The PDK used here is ASAP7 with modified .lib files: the timing, capacitance and power values were changed, while the .lef, .gds and wire RC files are unchanged. All results below are for the modified .lib, and differ from what the original PDK gives.

**config.mk**
```make
export PLATFORM = asap7
export DESIGN_NAME = compound_accumulator_flat
export DESIGN_NICKNAME = d
export VERILOG_FILES = /design/src/rtl/compound_accumulator_if.sv /design/src/rtl/compound_accumulator.sv /design/src/flat_wrapper.sv
export SDC_FILE = /design/constraint.sdc
export NUM_CORES = 1
export LEC_CHECK = 0
export BUFFER_PORTS_ARGS = -buffer_cell BUFx2_ASAP7_75t_R
export CORE_MARGIN = 1.2
export CORE_UTILIZATION = 55
export CORNER = TC
export CTS_CLUSTER_DIAMETER = 5
export DETAILED_ROUTE_END_ITERATION = 16
export GPL_TIMING_DRIVEN = 1
export PLACE_DENSITY = 0.77
export SLEW_MARGIN = 25
export SYNTH_ARGS = -nofsm -noshare
export SYNTH_HDL_FRONTEND = slang
export SYNTH_SLANG_ARGS = --single-unit
export TC_NLDM_LIB_FILES = /design/modified/asap7sc7p5t_AO_RVT_TT_nldm_211120.lib /design/modified/asap7sc7p5t_INVBUF_RVT_TT_nldm_220122.lib /design/modified/asap7sc7p5t_OA_RVT_TT_nldm_211120.lib /design/modified/asap7sc7p5t_SIMPLE_RVT_TT_nldm_211120.lib /design/modified/asap7sc7p5t_SEQ_RVT_TT_nldm_220123.lib
```
**constraint.sdc**
```tcl
# times in ps, capacitances in fF
create_clock -name clk -period 1620 [get_ports clk]
set_input_delay 324 -clock clk [delete_from_list [all_inputs] [get_ports clk]]
set_output_delay 324 -clock clk [all_outputs]
set_load 1 [all_outputs]
```
**src/rtl/compound_accumulator_if.sv**
```systemverilog
// Shared transaction type and the producer/consumer bus of compound_accumulator.
// The package is guarded so either file may be compiled first.
`ifndef TESTBASIC19_TYPES_SV
`define TESTBASIC19_TYPES_SV
package testbasic19_types;
   typedef enum logic {
      READ  = 1'b0,
      WRITE = 1'b1
   } mode_e;

   typedef struct packed {
      mode_e              mode;
      logic signed [31:0] x;
      logic               y;
   } CompoundType;
endpackage
`endif

interface compound_accumulator_if;
   import testbasic19_types::*;

   CompoundType b_in;
   logic        b_in_sync;
   logic        b_in_notify;
   CompoundType acc_out;
   logic        acc_out_sync;
   logic        acc_out_notify;
   logic [15:0] txn_count;

   // master: the producer/consumer side; slave: the accumulator
   modport master (
      output b_in, b_in_sync, acc_out_sync,
      input  b_in_notify, acc_out, acc_out_notify, txn_count
   );

   modport slave (
      input  b_in, b_in_sync, acc_out_sync,
      output b_in_notify, acc_out, acc_out_notify, txn_count
   );
endinterface

```
**src/rtl/compound_accumulator.sv**
```systemverilog
// Signed 32-bit accumulator with write/read transactions and a sticky overflow flag.
// Define COMPOUND_ACC_SATURATE_EN to saturate overflowing adds instead of wrapping.
`ifndef TESTBASIC19_TYPES_SV
`define TESTBASIC19_TYPES_SV

`endif

module compound_accumulator (
   input logic                   clk,
   input logic                   rst,
   compound_accumulator_if.slave bus
);
   import testbasic19_types::*;

   typedef enum logic {
      IDLE,
      SEND
   } state_e;

   state_e             state, state_nx;
   logic signed [31:0] acc, acc_nx;
   logic               ovf, ovf_nx;
   CompoundType        acc_out_r, acc_out_nx;
   logic [15:0]        txn_count_r, txn_count_nx;
   logic               in_notify, out_notify;

   logic signed [31:0] sum;
   logic signed [31:0] add_res;
   logic               add_ovf;

   // Overflow only when both operands share a sign the result does not.
   always_comb begin
      sum     = acc + bus.b_in.x;
      add_ovf = (acc[31] == bus.b_in.x[31]) && (sum[31] != acc[31]);
`ifdef COMPOUND_ACC_SATURATE_EN
      if (add_ovf)
         add_res = acc[31] ? 32'sh8000_0000 : 32'sh7FFF_FFFF;
      else
         add_res = sum;
`else
      add_res = sum;
`endif
   end

   always_comb begin
      state_nx     = state;
      acc_nx       = acc;
      ovf_nx       = ovf;
      acc_out_nx   = acc_out_r;
      txn_count_nx = txn_count_r;
      in_notify    = 1'b0;
      out_notify   = 1'b0;

      case (state)
         IDLE: begin
            in_notify = 1'b1;
            if (bus.b_in_sync) begin
               txn_count_nx = txn_count_r + 16'd1;
               if (bus.b_in.mode == WRITE) begin
                  if (bus.b_in.y) begin
                     acc_nx = bus.b_in.x;
                     ovf_nx = 1'b0;
                  end else begin
                     acc_nx = add_res;
                     ovf_nx = ovf | add_ovf;
                  end
               end else begin
                  acc_out_nx = '{mode: WRITE, x: acc, y: ovf};
                  state_nx   = SEND;
                  if (bus.b_in.y) begin
                     acc_nx = '0;
                     ovf_nx = 1'b0;
                  end
               end
            end
         end

         SEND: begin
            out_notify = 1'b1;
            if (bus.acc_out_sync)
               state_nx = IDLE;
         end

         default: state_nx = IDLE;
      endcase
   end

   always_ff @(posedge clk) begin
      if (rst) begin
         state       <= IDLE;
         acc         <= '0;
         ovf         <= 1'b0;
         acc_out_r   <= '{mode: READ, x: '0, y: 1'b0};
         txn_count_r <= '0;
      end else begin
         state       <= state_nx;
         acc         <= acc_nx;
         ovf         <= ovf_nx;
         acc_out_r   <= acc_out_nx;
         txn_count_r <= txn_count_nx;
      end
   end

   assign bus.b_in_notify    = in_notify;
   assign bus.acc_out_notify = out_notify;
   assign bus.acc_out        = acc_out_r;
   assign bus.txn_count      = txn_count_r;
endmodule
```
**src/flat_wrapper.sv**
```systemverilog
// flat-port wrapper written by rule: the top's interface ports become plain ports
module compound_accumulator_flat import testbasic19_types::*;
  (clk, rst, bus_b_in, bus_b_in_sync, bus_acc_out_sync, bus_b_in_notify, bus_acc_out, bus_acc_out_notify, bus_txn_count);
  compound_accumulator_if bus_i ();
  input logic clk;
  input logic rst;
  input wire logic [$bits(bus_i.b_in)-1:0] bus_b_in;
  input wire logic [$bits(bus_i.b_in_sync)-1:0] bus_b_in_sync;
  input wire logic [$bits(bus_i.acc_out_sync)-1:0] bus_acc_out_sync;
  output wire logic [$bits(bus_i.b_in_notify)-1:0] bus_b_in_notify;
  output wire logic [$bits(bus_i.acc_out)-1:0] bus_acc_out;
  output wire logic [$bits(bus_i.acc_out_notify)-1:0] bus_acc_out_notify;
  output wire logic [$bits(bus_i.txn_count)-1:0] bus_txn_count;
  assign bus_i.b_in = bus_b_in;
  assign bus_i.b_in_sync = bus_b_in_sync;
  assign bus_i.acc_out_sync = bus_acc_out_sync;
  assign bus_b_in_notify = bus_i.b_in_notify;
  assign bus_acc_out = bus_i.acc_out;
  assign bus_acc_out_notify = bus_i.acc_out_notify;
  assign bus_txn_count = bus_i.txn_count;
  compound_accumulator u_core (.clk(clk), .rst(rst), .bus(bus_i));
endmodule
```
**asap7_excerpts/config.mk**
```make
# Excerpt of asap7/config.mk
# The design's config.mk overrides what is set with ?=.
export DONT_USE_CELLS          = *x1p*_ASAP7* *xp*_ASAP7*
export DONT_USE_CELLS          += SDF* ICG*
export MIN_ROUTING_LAYER       ?= M2
export MIN_CLK_ROUTING_LAYER   ?= M4
export MAX_ROUTING_LAYER       ?= M7
```
**asap7_excerpts/tech.lef**
```lef
# Excerpt of asap7/lef/asap7_tech_1x_201209.lef
LAYER M2
  TYPE ROUTING ;
  DIRECTION HORIZONTAL ;
  WIDTH 0.018 ;
  PITCH 0.045 0.036 ;
END M2
LAYER M3
  TYPE ROUTING ;
  DIRECTION VERTICAL ;
  PITCH 0.036 ;
  WIDTH 0.018 ;
END M3
LAYER M4
  TYPE ROUTING ;
  DIRECTION HORIZONTAL ;
  PITCH 0.048 ;
  WIDTH 0.024 ;
END M4
LAYER M5
  TYPE ROUTING ;
  DIRECTION VERTICAL ;
  PITCH 0.048 ;
  WIDTH 0.024 ;
END M5
LAYER M6
  TYPE ROUTING ;
  DIRECTION HORIZONTAL ;
  PITCH 0.064 ;
  WIDTH 0.032 ;
END M6
LAYER M7
  TYPE ROUTING ;
  DIRECTION VERTICAL ;
  PITCH 0.064 ;
  WIDTH 0.032 ;
  TYPE ROUTING ;
  DIRECTION VERTICAL ;
END M7
# Excerpt of asap7/lef/asap7sc7p5t_28_R_1x_220121a.lef
SITE asap7sc7p5t
  CLASS CORE ;
  SIZE 0.054 BY 0.270 ;
END asap7sc7p5t
```
**asap7_excerpts/setRC.tcl**
```tcl
# Excerpt of asap7/setRC.tcl
# kohm/um and fF/um, for estimates until the routed wires are extracted.
set_layer_rc -layer M2 -resistance 4.62311E-02 -capacitance 1.84542E-01
set_layer_rc -layer M3 -resistance 3.63251E-02 -capacitance 1.53955E-01
set_layer_rc -layer M4 -resistance 2.03083E-02 -capacitance 1.89434E-01
set_layer_rc -layer M5 -resistance 1.93005E-02 -capacitance 1.71593E-01
set_layer_rc -layer M6 -resistance 1.18619E-02 -capacitance 1.76146E-01
set_layer_rc -layer M7 -resistance 1.25311E-02 -capacitance 1.47030E-01
set_wire_rc -signal -resistance 3.23151E-02 -capacitance 1.73323E-01
set_wire_rc -clock -resistance 5.13971E-02 -capacitance 1.44549E-01
```
**asap7_excerpts/modified/cells.lib**
```liberty
/* modified .lib: these are not the original PDK's values */
/* Excerpt of the modified library that the flow read. Cells: for some kinds of gate, the type with
   the most total area after synthesis of the first run. It also covers part of the worst setup path
   after synthesis of the first run. Delay tables are given for some arcs of that path, cut to the
   rows and columns near its slews and loads. Of an arc's conditions, only those that set its delay
   on the path are kept. Further tables are examples, with their first few index points only. All
   files have the units and conditions of the first. Other cells, attributes and tables are omitted.
   */
/* /design/modified/asap7sc7p5t_AO_RVT_TT_nldm_211120.lib (modified) */
library (asap7sc7p5t_AO_RVT_TT_nldm_211120) {
  delay_model : table_lookup;
  capacitive_load_unit (1,ff);
  leakage_power_unit : "1pW";
  time_unit : "1ps";
  voltage_unit : "1V";
  input_threshold_pct_fall : 50;
  input_threshold_pct_rise : 50;
  nom_voltage : 0.7;
  output_threshold_pct_fall : 50;
  output_threshold_pct_rise : 50;
  slew_lower_threshold_pct_fall : 10;
  slew_lower_threshold_pct_rise : 10;
  slew_upper_threshold_pct_fall : 90;
  slew_upper_threshold_pct_rise : 90;
  lu_table_template (delay_template_7x7_x1) {
    variable_1 : input_net_transition;
    variable_2 : total_output_net_capacitance;
  }
  power_lut_template (power_template_7x7_x1) {
    variable_1 : input_transition_time;
    variable_2 : total_output_net_capacitance;
  }
  cell (AO21x1_ASAP7_75t_R) {
    area : 0.08748;
    leakage_power () {
      value : 120.12;
    }
    pin (Y) {
      direction : output;
      function : "(A1 * A2) + (B)";
      internal_power () {
        related_pin : "B";
        when : "(!A1 * !A2)";
        rise_power (power_template_7x7_x1) {
          index_1 ("5, 10");
          index_2 ("0.72, 1.44, 2.88");
          values ( \
            "0.0980398, 0.101972, 0.105192", \
            "0.0940046, 0.0977149, 0.101053" \
          );
        }
      }
    }
    pin (A1) {
      direction : input;
      capacitance : 0.700592;
      rise_capacitance : 0.700592;
      fall_capacitance : 0.689824;
    }
    pin (A2) {
      direction : input;
      capacitance : 0.718225;
      rise_capacitance : 0.718225;
      fall_capacitance : 0.717709;
    }
    pin (B) {
      direction : input;
      capacitance : 0.719129;
      rise_capacitance : 0.711283;
      fall_capacitance : 0.719129;
    }
  }
  cell (AOI21x1_ASAP7_75t_R) {
    area : 0.11664;
    pin (Y) {
      direction : output;
      function : "(!A1 * !B) + (!A2 * !B)";
      timing () {
        related_pin : "A1";
        timing_sense : negative_unate;
        timing_type : combinational;
        cell_fall (delay_template_7x7_x1) {
          index_1 ("80, 160, 320");
          index_2 ("5.76, 11.52");
          values ( \
            "65.7669, 93.5457", \
            "87.0067, 123.535", \
            "113.883, 164.215" \
          );
        }
      }
    }
    pin (A1) {
      direction : input;
      capacitance : 1.40178;
      rise_capacitance : 1.38453;
      fall_capacitance : 1.40178;
    }
    pin (A2) {
      direction : input;
      capacitance : 1.21374;
      rise_capacitance : 1.21374;
      fall_capacitance : 1.21271;
    }
    pin (B) {
      direction : input;
      capacitance : 1.42931;
      rise_capacitance : 1.42931;
      fall_capacitance : 1.42682;
    }
  }
}
/* /design/modified/asap7sc7p5t_INVBUF_RVT_TT_nldm_220122.lib (modified) */
library (asap7sc7p5t_INVBUF_RVT_TT_nldm_211120) {
  lu_table_template (delay_template_7x7_x1) {
    variable_1 : input_net_transition;
    variable_2 : total_output_net_capacitance;
  }
  cell (BUFx2_ASAP7_75t_R) {
    area : 0.0729;
    leakage_power () {
      value : 92.7697;
    }
    pin (Y) {
      direction : output;
      function : "A";
      timing () {
        related_pin : "A";
        timing_sense : positive_unate;
        timing_type : combinational;
        cell_rise (delay_template_7x7_x1) {
          index_1 ("5, 10");
          index_2 ("1.44, 2.88");
          values ( \
            "33.4212, 39.9647", \
            "36.9295, 43.3354" \
          );
        }
      }
    }
    pin (A) {
      direction : input;
      capacitance : 0.518251;
      rise_capacitance : 0.518251;
      fall_capacitance : 0.518203;
    }
  }
  cell (INVx1_ASAP7_75t_R) {
    area : 0.04374;
    leakage_power () {
      value : 46.0429;
    }
    pin (Y) {
      direction : output;
      function : "!A";
      timing () {
        related_pin : "A";
        timing_sense : negative_unate;
        timing_type : combinational;
        cell_fall (delay_template_7x7_x1) {
          index_1 ("80, 160");
          index_2 ("1.44, 2.88");
          values ( \
            "35.1025, 49.131", \
            "46.2336, 65.6609" \
          );
        }
      }
    }
    pin (A) {
      direction : input;
      capacitance : 0.8617;
      rise_capacitance : 0.8617;
      fall_capacitance : 0.861309;
    }
  }
}
/* /design/modified/asap7sc7p5t_OA_RVT_TT_nldm_211120.lib (modified) */
library (asap7sc7p5t_OA_RVT_TT_nldm_211120) {
  lu_table_template (delay_template_7x7_x1) {
    variable_1 : input_net_transition;
    variable_2 : total_output_net_capacitance;
  }
  cell (OA211x2_ASAP7_75t_R) {
    area : 0.11664;
    leakage_power () {
      value : 129.926;
    }
    pin (Y) {
      direction : output;
      function : "(A1 * B * C) + (A2 * B * C)";
      timing () {
        related_pin : "A1";
        timing_sense : positive_unate;
        timing_type : combinational;
        cell_rise (delay_template_7x7_x1) {
          index_1 ("5, 10, 20, 40");
          index_2 ("1.44, 2.88, 5.76");
          values ( \
            "39.8553, 46.198, 56.7879", \
            "41.9899, 48.3407, 58.918", \
            "46.6789, 53.0067, 63.5528", \
            "55.4567, 61.8102, 72.3773" \
          );
        }
      }
    }
    pin (A1) {
      direction : input;
      capacitance : 0.488092;
      rise_capacitance : 0.483123;
      fall_capacitance : 0.488092;
    }
    pin (A2) {
      direction : input;
      capacitance : 0.516908;
      rise_capacitance : 0.516651;
      fall_capacitance : 0.516908;
    }
    pin (B) {
      direction : input;
      capacitance : 0.393812;
      rise_capacitance : 0.393812;
      fall_capacitance : 0.387549;
    }
    pin (C) {
      direction : input;
      capacitance : 0.404454;
      rise_capacitance : 0.404454;
      fall_capacitance : 0.395856;
    }
  }
}
/* /design/modified/asap7sc7p5t_SIMPLE_RVT_TT_nldm_211120.lib (modified) */
library (asap7sc7p5t_SIMPLE_RVT_TT_nldm_211120) {
  lu_table_template (delay_template_7x7_x1) {
    variable_1 : input_net_transition;
    variable_2 : total_output_net_capacitance;
  }
  power_lut_template (power_template_7x7_x1) {
    variable_1 : input_transition_time;
    variable_2 : total_output_net_capacitance;
  }
  cell (AND2x2_ASAP7_75t_R) {
    area : 0.08748;
    leakage_power () {
      value : 85.378;
    }
    pin (Y) {
      direction : output;
      function : "(A * B)";
      timing () {
        related_pin : "B";
        timing_sense : positive_unate;
        timing_type : combinational;
        cell_fall (delay_template_7x7_x1) {
          index_1 ("5, 10");
          index_2 ("1.44, 2.88");
          values ( \
            "29.0816, 33.8162", \
            "31.6678, 36.4285" \
          );
        }
      }
      internal_power () {
        related_pin : "B";
        rise_power (power_template_7x7_x1) {
          index_1 ("5, 10, 20");
          index_2 ("1.44, 2.88");
          values ( \
            "0.178599, 0.186684", \
            "0.175149, 0.183146", \
            "0.168935, 0.173576" \
          );
        }
      }
    }
    pin (A) {
      direction : input;
      capacitance : 0.657323;
      rise_capacitance : 0.657323;
      fall_capacitance : 0.63934;
    }
    pin (B) {
      direction : input;
      capacitance : 0.715798;
      rise_capacitance : 0.715394;
      fall_capacitance : 0.715798;
    }
  }
  cell (MAJx2_ASAP7_75t_R) {
    area : 0.13122;
    leakage_power () {
      value : 104.22;
    }
    pin (Y) {
      direction : output;
      function : "(A * B) + (A * C) + (B * C)";
      timing () {
        related_pin : "C";
        timing_sense : positive_unate;
        timing_type : combinational;
        when : "(!A * B)";
        cell_fall (delay_template_7x7_x1) {
          index_1 ("40, 80");
          index_2 ("1.44, 2.88");
          values ( \
            "65.5428, 71.8534", \
            "79.4612, 86.0641" \
          );
        }
      }
    }
    pin (A) {
      direction : input;
      capacitance : 0.585666;
      rise_capacitance : 0.585309;
      fall_capacitance : 0.585666;
    }
    pin (B) {
      direction : input;
      capacitance : 1.10516;
      rise_capacitance : 1.09639;
      fall_capacitance : 1.10516;
    }
    pin (C) {
      direction : input;
      capacitance : 0.93983;
      rise_capacitance : 0.93983;
      fall_capacitance : 0.939014;
    }
  }
  cell (NAND2x1_ASAP7_75t_R) {
    area : 0.08748;
    leakage_power () {
      value : 86.6737;
    }
    pin (Y) {
      direction : output;
      function : "(!A) + (!B)";
      timing () {
        related_pin : "A";
        timing_sense : negative_unate;
        timing_type : combinational;
        cell_rise (delay_template_7x7_x1) {
          index_1 ("5, 10");
          index_2 ("0.72, 1.44, 2.88");
          values ( \
            "11.2073, 14.4086, 20.6526", \
            "13.0599, 16.3663, 22.5895" \
          );
        }
      }
    }
    pin (A) {
      direction : input;
      capacitance : 1.25753;
      rise_capacitance : 1.25753;
      fall_capacitance : 1.21154;
    }
    pin (B) {
      direction : input;
      capacitance : 1.25772;
      rise_capacitance : 1.25583;
      fall_capacitance : 1.25772;
    }
  }
  cell (NOR2x1_ASAP7_75t_R) {
    area : 0.08748;
    leakage_power () {
      value : 87.8072;
    }
    pin (Y) {
      direction : output;
      function : "(!A * !B)";
      timing () {
        related_pin : "B";
        timing_sense : negative_unate;
        timing_type : combinational;
        cell_fall (delay_template_7x7_x1) {
          index_1 ("40, 80");
          index_2 ("5.76, 11.52");
          values ( \
            "51.3153, 77.6464", \
            "68.6707, 98.3005" \
          );
        }
      }
    }
    pin (A) {
      direction : input;
      capacitance : 1.12152;
      rise_capacitance : 1.07939;
      fall_capacitance : 1.12152;
    }
    pin (B) {
      direction : input;
      capacitance : 1.13924;
      rise_capacitance : 1.13924;
      fall_capacitance : 1.13648;
    }
  }
  cell (OR3x1_ASAP7_75t_R) {
    area : 0.08748;
    leakage_power () {
      value : 77.0535;
    }
    pin (Y) {
      direction : output;
      function : "(A) + (B) + (C)";
      timing () {
        related_pin : "A";
        timing_sense : positive_unate;
        timing_type : combinational;
        cell_rise (delay_template_7x7_x1) {
          index_1 ("5, 10, 20");
          index_2 ("0.72, 1.44");
          values ( \
            "22.0858, 27.1659", \
            "24.8675, 29.9379", \
            "29.64, 34.7227" \
          );
        }
      }
    }
    pin (A) {
      direction : input;
      capacitance : 0.597424;
      rise_capacitance : 0.597424;
      fall_capacitance : 0.595306;
    }
    pin (B) {
      direction : input;
      capacitance : 0.558593;
      rise_capacitance : 0.54716;
      fall_capacitance : 0.558593;
    }
    pin (C) {
      direction : input;
      capacitance : 0.558881;
      rise_capacitance : 0.546383;
      fall_capacitance : 0.558881;
    }
  }
  cell (XNOR2x2_ASAP7_75t_R) {
    area : 0.16038;
    leakage_power () {
      value : 179.768;
    }
    pin (Y) {
      direction : output;
      function : "(A * B) + (!A * !B)";
    }
    pin (A) {
      direction : input;
      capacitance : 1.07965;
      rise_capacitance : 1.07492;
      fall_capacitance : 1.07965;
    }
    pin (B) {
      direction : input;
      capacitance : 1.04379;
      rise_capacitance : 1.04379;
      fall_capacitance : 0.927705;
    }
  }
  cell (XOR2x2_ASAP7_75t_R) {
    area : 0.16038;
    pin (Y) {
      direction : output;
      function : "(A * !B) + (!A * B)";
      timing () {
        related_pin : "A";
        timing_sense : negative_unate;
        timing_type : combinational;
        when : "B";
        cell_rise (delay_template_7x7_x1) {
          index_1 ("10, 20, 40");
          index_2 ("1.44, 2.88");
          values ( \
            "41.5717, 46.2517", \
            "45.5765, 50.2066", \
            "51.9497, 56.626" \
          );
        }
      }
    }
    pin (A) {
      direction : input;
      capacitance : 1.02213;
      rise_capacitance : 0.931453;
      fall_capacitance : 1.02213;
    }
    pin (B) {
      direction : input;
      capacitance : 1.07895;
      rise_capacitance : 1.07895;
      fall_capacitance : 1.07041;
    }
  }
}
/* /design/modified/asap7sc7p5t_SEQ_RVT_TT_nldm_220123.lib (modified) */
library (asap7sc7p5t_SEQ_RVT_TT_nldm_220123) {
  lu_table_template (delay_template_7x7) {
    variable_1 : input_net_transition;
    variable_2 : total_output_net_capacitance;
  }
  power_lut_template (passive_power_template_7x1) {
    variable_1 : input_transition_time;
  }
  cell (DFFHQNx1_ASAP7_75t_R) {
    area : 0.2916;
    leakage_power () {
      value : 248.116;
    }
    pin (QN) {
      direction : output;
      function : "IQN";
      timing () {
        related_pin : "CLK";
        timing_sense : non_unate;
        timing_type : rising_edge;
        cell_rise (delay_template_7x7) {
          index_1 ("5, 10, 20");
          index_2 ("0.72, 1.44");
          values ( \
            "85.3318, 94.2005", \
            "88.4726, 97.3513", \
            "94.4027, 103.284" \
          );
        }
      }
    }
    pin (CLK) {
      direction : input;
      capacitance : 0.479483;
      rise_capacitance : 0.479212;
      fall_capacitance : 0.479483;
      internal_power () {
        when : "(!D * !QN)";
        fall_power (passive_power_template_7x1) {
          index_1 ("5, 10, 20");
          values ( \
            "0.659913, 0.655966, 0.649182" \
          );
        }
      }
    }
    pin (D) {
      direction : input;
      capacitance : 0.56441;
      rise_capacitance : 0.56441;
      fall_capacitance : 0.561263;
    }
    ff (IQN,IQNN) {
      clocked_on : "CLK";
      next_state : "!D";
    }
  }
}
```
Results with the modified .lib:
Word level (Yosys, flattened, before mapping)
Index checks and enable logic that the tools add are counted.
{ "word_totals": {"output_inout_bits": 52, "reg_bits": 84, "input_bits": 38, "word_cells": 31} }
{ "op_classes": {"addsub": 2, "n_bitwise": 3, "mux": 12, "eq_ne": 2, "n_reduce_logical": 5} }
{ "op_table": {"columns": ["op", "count"], "rows": [
  ["$mux W32", 3],
  ["$add A32 B32 Y32", 1],
  ["$add A16 B1 Y16 const B", 1],
  ["$mux W1", 8],
  ["$reduce_and A3 Y1", 2],
  ["$not A1 Y1", 2],
  ["$pmux W1 S2", 1],
  ["$reduce_and A2 Y1", 1],
  ["$reduce_bool A2 Y1", 1],
  ["$eq A1 B1 Y1", 1],
  ["$logic_and A1 B1 Y1", 1],
  ["$ne A1 B1 Y1", 1],
  ["$or A1 B1 Y1", 1]
]} }

Longest topological paths before layout
Gate-level depths: netlist of the first run.
{ "depth": {"word_depth": 6, "depth_mapped": 13, "depth_no_buf": 13} }

Least setup slack after synthesis of the first run
OpenSTA, ideal clock, no wires.
{ "synth_timing": {"path_type": "in2reg", "start": "input bus_b_in[1]", "end": "register u_core.acc[30]", "n_path_buf": 0, "required_time_ps": 1581.5, "setup_slack_ps": 566.7, "setup_ps": 38.5, "stages": 12, "t_arrival_ps": 1014.8, "path_cell_list": "AND2x2 FAx1 INVx1 MAJx2 AOI211x1 NOR2x1 AOI21x1 AOI21x1 AO221x1 AO21x1 XOR2x2 OA211x2"} }
{ "synth_via": {"elab_chain_len": 3} }
{ "synth_lines": {"columns": ["element", "line", "rtl"], "rows": [
  ["from (decl)", "flat_wrapper.sv:7", "input wire logic [$bits(bus_i.b_in)-1:0] bus_b_in;"],
  ["$add A32 B32 Y32", "compound_accumulator.sv:33", "sum = acc + bus.b_in.x;"],
  ["$mux W32", "compound_accumulator.sv:60", "if (bus.b_in.y) begin"],
  ["$mux W32", "compound_accumulator.sv:59", "if (bus.b_in.mode == WRITE) begin"],
  ["to (signal assigned)", "compound_accumulator.sv:97", "acc <= acc_nx;"],
  ["to (decl)", "compound_accumulator.sv:21", "logic signed [31:0] acc, acc_nx;"]
]} }
Every way passes these cells.
A chain may end at the register's enable or synchronous reset.

Final worst setup path of the first run
Ends and elaborated chain as after synthesis.

Use of the excerpt's cells after synthesis of the first run
{ "synth_cells_by_type": {"columns": ["cell", "count", "area_um2"], "rows": [
  ["DFFHQNx1", 84, 24.494],
  ["AND2x2", 76, 6.648],
  ["AO21x1", 74, 6.474],
  ["OA211x2", 52, 6.065],
  ["XNOR2x2", 34, 5.453],
  ["INVx1", 121, 5.293],
  ["BUFx2", 63, 4.593],
  ["NAND2x1", 42, 3.674],
  ["OR3x1", 40, 3.499],
  ["NOR2x1", 30, 2.624],
  ["MAJx2", 19, 2.493],
  ["AOI21x1", 19, 2.216],
  ["XOR2x2", 5, 0.802],
  ["other types (29)", 222, 25.763],
  ["all cells", 881, 100.092]
]} }

Slew, load and delay along the worst setup path after synthesis of the first run
OpenSTA, ideal clock, no wires.
{ "synth_launch": {"path_type": "in2reg", "port_arrival_ps": 324.0} }
{ "synth_arcs": {"columns": ["cell", "pins", "edge_in_out", "input_slew_ps", "fanout", "output_load_fF", "arc_delay_ps", "t_out_ps"], "rows": [
  ["AND2x2", "B->Y", "fall->fall", 0.0, 1, 1.46, 26.6, 350.6],
  ["FAx1", "CI->CON", "fall->rise", 16.9, 3, 2.13, 59.6, 410.2],
  ["INVx1", "A->Y", "rise->fall", 108.6, 3, 2.47, 50.5, 460.7],
  ["MAJx2", "C->Y", "fall->fall", 58.3, 2, 2.08, 74.8, 535.5],
  ["AOI211x1", "A2->Y", "fall->rise", 27.2, 2, 1.66, 34.1, 569.5],
  ["NOR2x1", "B->Y", "rise->fall", 48.1, 6, 6.62, 58.9, 628.4],
  ["AOI21x1", "A1->Y", "fall->rise", 77.1, 8, 7.85, 81.9, 710.3],
  ["AOI21x1", "A1->Y", "rise->fall", 116.1, 8, 6.56, 79.7, 790.0],
  ["AO221x1", "B2->Y", "fall->fall", 97.3, 5, 4.85, 96.2, 886.2],
  ["AO21x1", "A2->Y", "fall->fall", 58.8, 1, 1.02, 47.9, 934.2],
  ["XOR2x2", "A->Y", "fall->rise", 19.2, 1, 0.48, 42.2, 976.3],
  ["OA211x2", "A1->Y", "rise->rise", 10.7, 1, 0.56, 38.4, 1014.8]
]} }
{ "synth_capture": {"t_arrival_ps": 1014.8, "required_time_ps": 1581.5, "setup_slack_ps": 566.7} }

Results with the modified .lib:
==> results of run 1 <==
[cells by family (layout without fill, tap and decap cells)]
logic type	count (synthesis)	in the layout	share of synthesized area
DFF	84	84	0.245
buffers and inverters	186	235	0.101
xor gates and xnor gates	40	40	0.0642
AOI/OAI and AO/OA	270	270	0.304
and+or+nand+nor	281	281	0.259
adders and majority gates	20	20	0.0269
[synth_stat cells (all sizes together)]
cell type | number | area, sq um
AND5 | 6 | 0.700
OA31 | 1 | 0.219
NAND2 | 43 | 3.82
OR4 | 7 | 0.714
AND3 | 41 | 3.59
AOI22 | 6 | 0.875
NOR3 | 3 | 0.481
AOI21 | 19 | 2.22
XNOR2 | 35 | 5.63
OA211 | 52 | 6.07
AO21 | 74 | 6.47
OAI21 | 24 | 2.80
FA | 1 | 0.204
AND4 | 14 | 1.43
AO31 | 3 | 0.700
AOI211 | 5 | 0.875
OA21 | 42 | 4.29
NOR2 | 30 | 2.62
OA222 | 1 | 0.175
MAJ | 19 | 2.49
AOI221 | 1 | 0.204
AND2 | 77 | 6.79
DFFHQN | 84 | 24.5
NAND3 | 6 | 0.962
OA22 | 1 | 0.146
AO22 | 13 | 1.71
OR2 | 10 | 0.875
OA221 | 1 | 0.233
INV | 122 | 5.35
AO32 | 15 | 1.75
AO221 | 6 | 0.875
OR3 | 43 | 3.81
OR5 | 1 | 0.117
OAI22 | 6 | 0.875
BUF | 64 | 4.74
XOR2 | 5 | 0.802
[worst min path at each step]
stage	start	end	slack, ps	cells after the start
final	u_core.ovf	u_core.ovf	114	1
after global routing	u_core.ovf	u_core.ovf	117	1
after CTS	u_core.ovf	u_core.ovf	114	1
after detailed placement	u_core.ovf	u_core.ovf	118	1
after global placement	u_core.ovf	u_core.ovf	117	1
after floorplan	u_core.ovf	u_core.ovf	114	1
[routing by layer]
layer,wire length (microns),vias up,global-route usage
M7,0,-,0
M6,0,0,0
M5,79,0,0.0306
M4,186,75,0.0230
M3,1020,391,0.205
M2,805,4210,0.228
M1,-,3126,-
[critical path, cell delays in order]
cell and delay [ps]:
BUFx2_ASAP7_75t_R 39, AND2x2_ASAP7_75t_R 43, FAx1_ASAP7_75t_R 65, INVx1_ASAP7_75t_R 56, MAJx2_ASAP7_75t_R 79, AOI211x1_ASAP7_75t_R 37
NOR2x1_ASAP7_75t_R 63, AOI21x1_ASAP7_75t_R 92, AOI21x1_ASAP7_75t_R 95, AO221x1_ASAP7_75t_R 104, AO21x1_ASAP7_75t_R 51, XOR2x2_ASAP7_75t_R 43
OA211x2_ASAP7_75t_R 40
[power breakdown]
part           leakage, uW  switching [uW]  total (uW)  internal [uW]
combinational       0.0600            31.6        61.1           29.4
sequential          0.0202            3.81        79.4           75.5
clock              0.00155            28.3        45.3           16.9
total               0.0817            63.8         186            122
[area by class of cell]
class | count | share of cell area
Clock inverter | 7 | 0.00866
Timing Repair Buffer | 97 | 0.0708
Inverter | 122 | 0.0502
Multi-Input combinational cell | 611 | 0.608
Clock buffer | 9 | 0.00853
Tap cell | 98 | 0.0265
Sequential cell | 84 | 0.227
[state kept, by name (all words and copies together) (netlist names)]
signal	count
u_core.bus.acc_out	34
u_core.acc	32
u_core.bus.txn_count	16
u_core.ovf	1
u_core.state	1
[stage by stage]
stage	power (uW)	hold WS, ps	instances	utilization
5_1_grt	191	117	1028	0.606
4_1_cts	186	114	1024	0.601
6_report	186	114	1028	0.606
3_3_place_gp	142	117	1008	0.591
3_5_place_dp	143	118	1008	0.591
2_1_floorplan	135	114	881	-
==> results by stage, run 1 <==
Clocking:
- Post-CTS repair changed the size of 0 cells.
- The number of setup buffers added after CTS is 0.
- The root buffer cell is BUFx4_ASAP7_75t_R.
- The TritonCTS clock tree is built.
- Clock-pin slew was measured on the worst setup and hold paths at 63 ps.
- The clock latency reported for the late side of the worst-skew pair is 146 ps.
- The maximum level of the CTS H-tree is 3.
- The TritonCTS buffer count is 9.
- The number of clock sinks seen by CTS is 84.
- The maximum root-to-sink buffer count is 2.
- For this design, the CTS-stage hold fixing added 0 buffers.

Cells and area:
- The layout overhead on the synthesized area is 7.65%.
- The layout cell share with drive strength beyond 1 is 0.395.
- Summing all multi-input logic gate instances after layout gives 65.5 sq um.
- The final layout contains 964 nets.
- The most frequent standard cell in the layout excluding fill and tap cells is INVx1_ASAP7_75t_R.
- The antenna cell count is 0.
- The library cells used most frequently in the layout, excluding fill and tap cells, are INVx1_ASAP7_75t_R (118), BUFx2_ASAP7_75t_R (87), DFFHQNx1_ASAP7_75t_R (84).
- The total of fill cells in the finished design is 1007.
- Across the whole layout, storage elements account for 24.5 sq um.
- The area of all placed cells without fillers is 108 sq um.

Timing:
- Setup violations remaining at the end of the flow were counted as 0.
- The slew of the pin with the lowest slew margin is 200 ps.
- Setup repair after global routing left no endpoint under its margin.
- Counting I/O delays and the setup requirement, the final critical path takes 1019 ps.
- The final hold violation count is 0.
- The fmax is 982 MHz.
- Across the routed clock network, the largest skew measured is 11.7 ps.
- The fraction of the cycle the final worst path needs is 0.629.
- Setup slack closes at 601 ps.
- The setup TNS is 0 ps.
- The worst pin sits at a relative slew slack of 0.376.
- The count of pins over their slew limit was 0.

Setup path:
- The signal arrival time at the worst endpoint is 1137 ps.
- The startpoint-to-endpoint class of the critical path is input pin to flip-flop.
- STA classifies the critical path endpoint as a flip-flop.
- The required time reported for the critical path endpoint is 1738 ps.
- For flop-to-flop paths, the worst setup slack is 635 ps.
- The highest fanout seen on the critical path is 8.
- In this run the worst setup path begins at bus_b_in[1].
- The number of cells on the worst reg-to-reg path is 13.
- STA classifies the critical path startpoint as an input pin.
- The most critical setup path has its endpoint at u_core.acc[30].
- The startpoint of the worst-slack reg-to-reg timing path is u_core.acc[0].
- The worst register-to-register path ends at u_core.acc[30].

Placement:
- After detailed placement, the total cell area comes to 105 sq um.
- The pre-CTS worst setup slack is 450 ps.
- The HPWL after detailed placement is 1540 microns.
- The weighted congestion at the end of routability-driven global placement is 0.591.
- Port buffering added 89 buffers.

Pwr:
- The power density of the placed cells is 1720 mW/mm^2.
- The maximum vdd ir drop is 531 uV.
- The leakage power figure is 0.0817 uW.

Global route:
- Entering global routing, the biggest net connects 51 pins.
- The number of global-route vias before repair is 7098.
- The global-route usage over all layers is 0.100.
- The wire length of the first global-routing pass is 3310 microns.
- The total grt overflow is 0.

Routing:
- The first-iteration detailed-routing DRC count is 196.
- The final layout contains routed wiring with a total length of 2090 microns.
- The ratio of routed vias to standard cells is 7.59.
- The routed wire length per instance is 2.03 microns.
- The count of antenna-violating nets left after detailed routing is 0.
- The pre-antenna-repair detailed-routing pass consisted of 4 iterations.
- The via count is 7802.
- The remaining design rule violation count is 0.

Yosys:
- The summed instance area of the synthesized netlist is 100 sq um.
- After synthesis, the netlist uses 42 different library cells.
- For this run, the number of Yosys warnings is 1.
- The synthesized area per cell is 0.114 sq um.
- The sequential share of the synthesized area is 0.245.
- The net count of the mapped netlist is 920.
- Synthesis handed over a netlist of 881 instances.
- The number of synthesized register bits is 84.

Status:
- The flow ran to the end, and the final reports show no timing, DRC or antenna violations.

Worst hold path:
- The kind of path behind the tightest hold check is flip-flop to flip-flop.

Floorplan:
- From left edge to right edge, the die measures 15.9 microns.
- The initial utilization of the core area, before any placement, comes to 0.563.
- During I/O placement, the number of pins put on the boundary was 90.
- The die area is 252 sq um.
- The floorplan step set the die height to 15.9 microns.
- The floorplan has 49 rows.
- The core area is 178 sq um.

Run:
- The count of max-cap constraint violations is 0.
Power figures use the tool's default switching activity.
==> inputs of run 2 (changes only) <==
ABC_AREA = 1   (was default)
CORE_UTILIZATION = 54   (was 55)
PLACE_DENSITY = 0.79   (was 0.77)
clock period = 920 ps   (was 1620 ps; I/O delays follow)
Results with the modified .lib:
==> run 2 against run 1 <==
Net effect:
- critical path depth is 1 higher
- synthesized area is 5.9% higher
- via count is 2.5% lower
- flip-flop and latch count stayed put
- combinational power is 83% higher
- non-clock buffer count is 2 lower
- utilization is 0.24 points lower
- power is 77% higher
- first-iteration DRC count is 64% lower
- global-route usage is 0.17 points lower
- die area is 6.7% higher
- register-to-register slack worse by 360 ps
- highest routed layer unchanged
==> results by stage, run 2 <==
Clocking:
- The maximum root-to-sink buffer count is 2 (unchanged).
- The maximum level of the CTS H-tree is 3 (unchanged).
- The post-CTS setup buffer count came to 0 (unchanged).
- In this run the clock root is driven by a BUFx4_ASAP7_75t_R.
- The number of clock sinks seen by CTS is 84 (unchanged).
- The post-cts hold buffer count came to 0 (unchanged).
- The clock latency reported for the late side of the worst-skew pair came to 146 ps (about the same).
- The clock transition at the registers of the reported paths is 64 ps (about the same).
- TritonCTS built the clock tree.
- The number of resized instances in the post-cts repair step is 0 (unchanged).
- The TritonCTS buffer count is 9 (unchanged).

Floorplan:
- The core area came to 192 sq um (+7.8%).
- The number of ports placed on the die boundary is 90 (unchanged).
- The width of the die is 16.4 microns (+3.3%).
- The number of rows in the core area is 51 (+4.1%).
- The die area is 269 sq um (+6.7%).
- The die span in y is 16.4 microns (+3.3%).
- The starting density of the core is 0.553 (-0.00992).

Yosys:
- The number of library cell types mapped by synthesis was 28 (-33%).
- Among all flip-flop cells after synthesis, the most frequent one is DFFHQNx1_ASAP7_75t_R.
- The sequential share of the synthesized area is 0.231 (-0.0137).
- The share of synthesized flip-flops with an asynchronous set or reset was 0 (unchanged).
- Yosys instantiated no cell more often than NAND2x1_ASAP7_75t_R.
- The number of synthesized register bits is 84 (unchanged).
- The cell taking the most area after synthesis is DFFHQNx1_ASAP7_75t_R.
- The count of yosys warnings during synthesis is 1 (unchanged).
- The net count of the mapped netlist is 985 (+7.1%).
- Yosys attributes the largest share of cell area to DFFHQNx1_ASAP7_75t_R (23%), NAND2x1_ASAP7_75t_R (14%), AOI21x1_ASAP7_75t_R (9.2%).
- The summed instance area of the synthesized netlist was 106 sq um (+5.9%).
- The synthesized area per cell is 0.112 sq um (-1.3%).
- Counting instances in the post-synthesis netlist gives the leading cell types as NAND2x1_ASAP7_75t_R (165), INVx1_ASAP7_75t_R (157), OA21x2_ASAP7_75t_R (94).
- The top-area cell type share of the netlist area was 0.231 (-0.0137).
- The instance count of the mapped netlist is 946 (+7.4%).

Pwr:
- The maximum vdd ir drop was 945 uV (+78%).
- The leakage power figure is 0.0906 uW (+11%).
- The total chip power is 329 uW (+77%).
- The power density of the placed cells is 2840 mW/mm^2 (+65%).

Run:
- The count of max-cap constraint violations is 0 (unchanged).

Setup path:
- The worst setup path is captured at a flip-flop.
- The standard cell with the maximum stage delay on the critical path is DFFHQNx1_ASAP7_75t_R.
- The largest stage delay on the critical path is 138 ps (+33 ps).
- The required time reported for the critical path endpoint is 1037 ps (-702 ps).
- The highest fanout seen on the critical path is 4 (-4).
- The critical path in this run is classified as flip-flop to flip-flop.
- The worst setup path is launched from a flip-flop.
- The minimum setup slack among reg-to-reg paths was 270 ps (-365 ps).
- The path depth of the worst reg2reg path is 14 (+1).
- The cell repeated most along the worst path is NAND2x1_ASAP7_75t_R.
- Walking the worst path, the cells encountered are INVx1 > FAx1 > INVx1 > NAND3x1 > NAND2x1 > NAND2x1 > NAND2x1 > NAND2x1 > NAND2x1 > NAND2x1 > NAND2x1 > XOR2x2 > OAI21x1 > AOI21x1.
- The signal arrival time at the worst endpoint came to 767 ps (-370 ps).

Placement:
- The weighted congestion at the end of routability-driven global placement is 0.607 (+2.6%).
- The count of buffers from port buffering is 89 (unchanged).
- The instance count after placement with tap cells included is 1113 (+10%).
- The half-perimeter wire length after placement is 1670 microns (+8.3%).

Timing:
- The count of pins over their slew limit is 0 (unchanged).
- The final hold violation count came to 0 (unchanged).
- The clock period could shrink to 650 ps.
- The fmax is 1540 MHz.
- The clock skew after layout is 11.1 ps (-0.558 ps).
- The setup TNS is 0 ps (unchanged).
- Setup repair after global routing left no endpoint under its margin.
- Of the available clock period, the critical path in the final layout requires 0.707.
- The worst slew margin relative to its limit is 0.290 (-0.0859).
- The total of endpoints with negative setup slack in the final report was 0 (unchanged).
- The slew of the pin with the lowest slew margin is 227 ps (+27.5 ps).
- The worst-case hold slack is 72.6 ps (-41.3 ps).

Routing:
- The via count came to 7605 (-2.5%).
- The ratio of routed vias to standard cells is 6.74 (-11%).
- The final wirelength is 2120 microns (+1.2%).
- The number of detailed-route iterations in the first pass is 4 (unchanged).
- The count of antenna-violating nets left after detailed routing came to 0 (unchanged).
- The first-iteration detailed-routing DRC count is 71 (-64%).
- The remaining design rule violation count is 0 (unchanged).
- The routed wire length per instance is 1.88 microns (-7.8%).

Cells and area:
- The antenna cell count is 0 (unchanged).
- The most frequent standard cell in the layout excluding fill and tap cells is NAND2x1_ASAP7_75t_R.
- The layout cell share with drive strength beyond 1 was 0.337 (-0.0577).
- The flip-flop count of the largest register, all copies and words added is 34 (unchanged).
- In the layout the commonest cells are NAND2x1_ASAP7_75t_R (165), INVx1_ASAP7_75t_R (155), OA21x2_ASAP7_75t_R (94).
- The post-layout instance count excluding filler cells came to 1129 (+9.8%).
- The final core utilization was 0.603 (-0.00240).
- The net count of the finished layout is 1061 (+10%).
- The layout overhead on the synthesized area is 9.14%.

Status:
- The run finished with clean final reports.

Global route:
- The M4 routing resource usage after global routing came to 0.0290 (+0.00594).
- The layer flagged by global routing as most heavily used is M2.
- The wire length of the first global-routing pass is 3430 microns (+3.7%).
- The number of global-route vias before repair was 7211 (+1.6%).
- The M3 global-route usage is 0.193 (-0.0118).
- The global routing M2 resource utilization came to 0.233 (+0.00474).
- The global-route usage over all layers is 0.0986 (-0.00172).
- The total grt overflow is 0 (unchanged).
- The pin count of the biggest net entering global routing came to 44 (-14%).

Worst hold path:
- The kind of path behind the tightest hold check is input pin to flip-flop.
- The cell depth of the worst min-delay path came to 3 (+2).
[run 2: path summary, 6_finish.rpt]
path / start / endpoint
setup / recovery: u_core.acc[1] / u_core.acc[18]
hold / removal: bus_acc_out_sync / u_core.state
setup reg to reg: u_core.acc[1] / u_core.acc[18]
hold reg to reg: u_core.ovf / u_core.ovf
[run 2: worst max-delay path, delay by kind of cell, from the launching register on]
| family | cells | cell delay [ps] |
|---|---|---|
| adders and majority gates | 1 | 87 |
| xor gates and xnor gates | 1 | 42 |
| buffers and inverters | 2 | 92 |
| DFF | 1 | 138 |
| AOI/OAI and AO/OA | 2 | 44 |
| and+or+nand+nor | 8 | 216 |
[run 2: final cells by class]
class	instances	area, sq um
Sequential cell	84	24.5
Inverter	180	8.28
Clock inverter	7	0.948
Tap cell	102	2.97
Multi-Input combinational cell	652	71.0
Clock buffer	9	0.919
Timing Repair Buffer	95	7.10
Fill cell	1083	76.1
[run 2: kinds of logic after synthesis]
group	share of synthesized area
and+or+nand+nor	0.298
AOI/OAI and AO/OA	0.278
buffers and inverters	0.0994
DFF	0.231
xor gates and xnor gates	0.0923
adders and majority gates	0.00192
[run 2: report_power, final]
group          switching [uW]  internal, uW  leakage [uW]  total (uW)
sequential               4.34           132        0.0202         136
clock                    50.1          29.7       0.00156        79.8
combinational            65.9          46.5        0.0689         112
total                     120           208        0.0906         329
[run 2: layer usage]
layer,up-vias,routed length (microns)
M1,3101,-
M5,0,71
M6,0,0
M2,4098,886
M4,68,174
M7,-,0
M3,338,984
[run 2: metrics by stage]
| stage | setup slack (ps) | area, sq um |
|---|---|---|
| 4_1_cts | 269 | 116 |
| 5_1_grt | 236 | 116 |
| 3_5_place_dp | 175 | 114 |
| 2_1_floorplan | 261 | 106 |
| 3_3_place_gp | 184 | 114 |
| 6_report | 270 | 116 |
